[src/rtl/scoreboard_per_warp.sv]
// Per-warp register scoreboard.
// Tracks the destination registers of issued instructions that have not yet
// been written back. It tells the issue unit whether the instruction at the
// head of the buffer is free of RAW/WAW hazards. It also flags protocol
// misuse with a sticky error bit.
module scoreboard_per_warp #(
    parameter int NUM_ENTRIES    = 4,
    parameter int REG_ADDR_WIDTH = 5
) (
    input  logic                               clk,
    input  logic                               rst,
    input  logic [REG_ADDR_WIDTH-1:0]          Src1_IB_SB,
    input  logic                               Src1_valid_IB_SB,
    input  logic [REG_ADDR_WIDTH-1:0]          Src2_IB_SB,
    input  logic                               Src2_valid_IB_SB,
    input  logic [REG_ADDR_WIDTH-1:0]          Dst_IB_SB,
    input  logic                               Dst_valid_IB_SB,
    input  logic                               issue_IU_SB,
    input  logic [REG_ADDR_WIDTH-1:0]          Dst_WB_SB,
    input  logic                               valid_WB_SB,
    output logic                               hazard_free_SB_IU,
    output logic                               full_SB,
    output logic                               empty_SB,
    output logic [$clog2(NUM_ENTRIES+1)-1:0]   pending_count_SB,
    output logic                               err_SB
);

    localparam int CW = $clog2(NUM_ENTRIES + 1);

    logic [NUM_ENTRIES-1:0]    ent_valid;
    logic [REG_ADDR_WIDTH-1:0] ent_addr [NUM_ENTRIES];
    logic                      err;

    logic                      src1_hit;
    logic                      src2_hit;
    logic                      dst_hit;
    logic [NUM_ENTRIES-1:0]    wb_match;
    logic [NUM_ENTRIES-1:0]    alloc_sel;
    logic                      free_found;
    logic [CW-1:0]             count;
    logic                      do_alloc;
    logic                      protocol_err;

    // Compare the head operands and the writeback register against every
    // valid entry. Also pick the lowest free slot and count occupancy.
    // Everything here uses only the registered state, so a writeback in
    // this cycle cannot unblock the head until the next cycle.
    always_comb begin
        src1_hit   = 1'b0;
        src2_hit   = 1'b0;
        dst_hit    = 1'b0;
        wb_match   = '0;
        alloc_sel  = '0;
        free_found = 1'b0;
        count      = '0;
        for (int i = 0; i < NUM_ENTRIES; i++) begin
            if (ent_valid[i]) begin
                count = count + CW'(1);
                if (ent_addr[i] == Src1_IB_SB) src1_hit = 1'b1;
                if (ent_addr[i] == Src2_IB_SB) src2_hit = 1'b1;
                if (ent_addr[i] == Dst_IB_SB)  dst_hit  = 1'b1;
                if (ent_addr[i] == Dst_WB_SB)  wb_match[i] = 1'b1;
            end else if (!free_found) begin
                free_found   = 1'b1;
                alloc_sel[i] = 1'b1;
            end
        end
    end

    assign full_SB           = &ent_valid;
    assign empty_SB          = ~|ent_valid;
    assign pending_count_SB  = count;
    assign err_SB            = err;

    // A destination-writing instruction also needs a free slot. An
    // instruction that writes no register is never held back by a full board.
    assign hazard_free_SB_IU = !(Src1_valid_IB_SB && src1_hit)
                            && !(Src2_valid_IB_SB && src2_hit)
                            && !(Dst_valid_IB_SB && (dst_hit || full_SB));

    assign do_alloc     = issue_IU_SB && hazard_free_SB_IU && Dst_valid_IB_SB;
    assign protocol_err = (issue_IU_SB && !hazard_free_SB_IU)
                       || (valid_WB_SB && !(|wb_match));

    // Valid bits and sticky error flag.
    // The allocated slot was free before the edge and the released slot was
    // valid, so the two can never collide on the same entry.
    always_ff @(posedge clk) begin
        if (rst) begin
            ent_valid <= '0;
            err       <= 1'b0;
        end else begin
            for (int i = 0; i < NUM_ENTRIES; i++) begin
                if (do_alloc && alloc_sel[i]) begin
                    ent_valid[i] <= 1'b1;
                end else if (valid_WB_SB && wb_match[i]) begin
                    ent_valid[i] <= 1'b0;
                end
            end
            if (protocol_err) begin
                err <= 1'b1;
            end
        end
    end

    // Register addresses are only meaningful while their valid bit is set,
    // so they need no reset.
    always_ff @(posedge clk) begin
        for (int i = 0; i < NUM_ENTRIES; i++) begin
            if (do_alloc && alloc_sel[i]) begin
                ent_addr[i] <= Dst_IB_SB;
            end
        end
    end

endmodule

[config.mk]
export PLATFORM = ihp-sg13g2
export DESIGN_NAME = scoreboard_per_warp
export DESIGN_NICKNAME = d
export VERILOG_FILES = /design/src/rtl/scoreboard_per_warp.sv
export SDC_FILE = /design/constraint.sdc
export NUM_CORES = 1
export LEC_CHECK = 0
export BUFFER_PORTS_ARGS = -buffer_cell sg13g2_buf_2
export CAP_MARGIN = 5
export CELL_PAD_IN_SITES_DETAIL_PLACEMENT = 0
export CELL_PAD_IN_SITES_GLOBAL_PLACEMENT = 1
export CORE_MARGIN = 18
export CORE_UTILIZATION = 25
export DETAILED_ROUTE_END_ITERATION = 10
export PLACE_DENSITY_LB_ADDON = 0.2
export SETUP_SLACK_MARGIN = 0.2
export SLEW_MARGIN = 20
export SYNTH_ARGS = -nofsm -noshare
export SYNTH_HDL_FRONTEND = slang
export SYNTH_SLANG_ARGS = --single-unit
[constraint.sdc]
create_clock -name clk -period 1.7 [get_ports clk]
set_input_delay 0.34 -clock clk [delete_from_list [all_inputs] [get_ports clk]]
set_output_delay 0.34 -clock clk [all_outputs]
set_load 0.01 [all_outputs]
==> results.cfg <==
[sta]
rsz0062_at_grt = yes
drv_fanout = 0
final-setup-viol-count = 0
maxSlewHeadroom_pct = 87.33
tightest_slew_ns = 0.3177
slew_violations = 0
min_period_over_period_pct = 98.29
max_freq_ghz = 0.5985
holdWs_ns = 0.3033
fin_tns_setup_ns = 0
skew_ns = 0.007238
min_period_ns = 1.671
hold_viol = 0

[power]
ir_drop_mv = 4.355
power.leakage_nw = 641.8
powerDensity_nw_per_um2 = 355.9

[synth]
yosys-top-cells-area = dfrbpq_1 (32%), xor2_1 (27%), mux2_1 (9.6%)
yosysMostFrequentCell = xor2_1
yosysSeqAreaShare_pct = 32.33
yosysTopAreaCellShare_pct = 32.33
synthTopCellsByCount = xor2_1 (71), dfrbpq_1 (25), mux2_1 (20), nor4_1 (16), xnor2_1 (12)
synth.distinct_cells = 28
synth-seq-cells = 25
netlist_area_sq_um = 3788
netlist_instances = 225
synth_warnings = 1
yosys.area.top_type = dfrbpq_1
synth_ff_type = dfrbpq_1
synth.avg_cell_area_sq_um = 16.84

[die]
placementRows = 32
die-height_microns = 159.1
nWellTaps = 0
start_util_pct = 25.59
dieArea_sq_um = 25310
ios = 34
die_x_microns = 159.1
coreArea_sq_um = 14810

[cts]
clk-insertion-delay-late_ns = 0.20
clkSinkCount = 25
path_clk_slew_ns = 0.06
cts.hold.buffers_added = 0
root_buffer = buf_4
clk_path_buf_depth = 2
numCtsBuffers = 5
htreeDepth = 2
cts_tree = done

[cells_and_area]
n_fill_cell = 1027
regArea_sq_um = 1259
finish.utilization_pct = 32.24
area_delta_synth_final_pct = 26.01
drive_above_1_share_pct = 24.54
antennaDiodeCount = 0
nNetsFinal = 352
multiInputGateArea_sq_um = 2410

[setup_path]
crit_chain = buf_2 -> buf_8 -> xor2_1 -> nor2_1 -> a22oi_1 -> nand3_1 -> a221oi_1 -> buf_2
critPathMaxStageDelay_ns = 0.21
cpMostUsedCell = buf_2
end_kind = output pin
worstPathRequired_ns = 1.36
crit_path_start_kind = input pin
criticalPathCategory = input pin to output pin
slowest_stage = a221oi_1
cp_max_fo = 7
cp_data_arrival_time_ns = 1.33

[global_route]
antenna_found_initial = 0
first_global_vias = 1917
grt_max_degree = 9
grt_pass1_wl_microns = 13830
grtUsageTotal_pct = 4.971
gr-total-overflow = 0

[routing]
ant_nets = 0
vias_per_cell = 5.387
drc = 0
drt_iter0_markers = 65
num_vias = 1756
wl_microns = 9088
routedWlPerCell_microns = 27.88
drt_pre_antenna_iters = 4

[run]
cap_violations = 0

[place]
place_hpwl_microns = 7185
place_congestion = 0.4684
portBuffers = 33

[status]
status = completed

[hold_path]
hp-class = input pin to register
-- stage by stage --
stage | instance area [sq um] | power [mW] | instances | setup WS [ns]
finish | 4774 | 1.699 | 326 | 0.02907
global route | 4774 | 1.794 | 326 | -0.07668
CTS | 4699 | 1.702 | 321 | 0.02379
detailed placement | 4380 | 1.368 | 296 | -0.02770
global placement | 4380 | 1.371 | 296 | -0.02682
floorplan | 3963 | 1.236 | 249 | 0.3433
-- state kept, by name, summed over array words and instances (netlist names) --
register / cells
ent_addr: 20
ent_valid: 4
err_SB: 1
-- placed cells by master (no fill, tap or decap), types with 3 or more instances in the layout --
cell and n:
a21oi_2 7, a22oi_1 6, and2_1 7, buf_1 37
buf_2 33, buf_4 8, buf_8 8, dfrbpq_1 6
dfrbpq_2 19, inv_1 8, mux2_1 20, nand2_1 5
nand3_1 8, nand4_1 3, nor2_1 9, nor3_1 3
nor4_1 12, nor4_2 4, o21ai_1 4, tiehi 25
xnor2_1 12, xor2_1 71
-- metal layers --
| metal | GRT usage [%] | wire length [microns] | vias to the layer above |
|---|---|---|---|
| Metal1 | - | - | 967 |
| Metal2 | 12.54 | 5025 | 775 |
| Metal3 | 7.890 | 4014 | 14 |
| Metal4 | 0 | 48 | 0 |
| Metal5 | 0 | 0 | - |
-- path summary, 6_finish.rpt --
path                            start                   endpoint  slack (ns)  depth (start not counted)
min                               rst  ent_valid[2]$_SDFFE_PP0P_        0.30                          2
max                      Dst_IB_SB[3]          hazard_free_SB_IU        0.03                          8
max reg2reg  ent_addr[2][0]$_DFFE_PP_        err_SB$_SDFFE_PP0P_        0.07                         14
min reg2reg       err_SB$_SDFFE_PP0P_        err_SB$_SDFFE_PP0P_        0.36                          2
-- what timing repair did --
action	4_1_cts	5_1_grt
pin swaps	7	7
setup buffers	17	5
gates resized for setup	28	6
setup endpoints to repair	1	26
-- area by class of cell --
cell class	instances	share of cell area, %
Clock buffer	5	1.520
Clock inverter	3	0.3421
Inverter	6	0.7222
Multi-Input combinational cell	181	50.47
Sequential cell	25	26.38
Tie cell	25	3.801
Timing Repair Buffer	81	16.76
-- report_power, final --
group	switching [mW]	internal (mW)
registers	0.0885	0.905
logic	0.182	0.247
clock network	0.160	0.115
-- kinds of logic after synthesis --
logic type	Yosys count	share of synthesized area [%]
muxes	20	9.579
and+or+nand+nor	58	14.75
AOI/OAI and AO/OA	20	5.454
buffers and inverters	18	5.891
DFF	25	32.33
xor gates and xnor gates	83	31.80
other	1	0.1916
-- critical path: cells and delay by family --
family | cells | cell delay, ns
AO/OA/AOI/OAI | 2 | 0.35
buffers and inverters | 3 | 0.29
AND/OR/NAND/NOR | 2 | 0.23
XOR/XNOR | 1 | 0.12
Power figures use the tool's default switching activity.
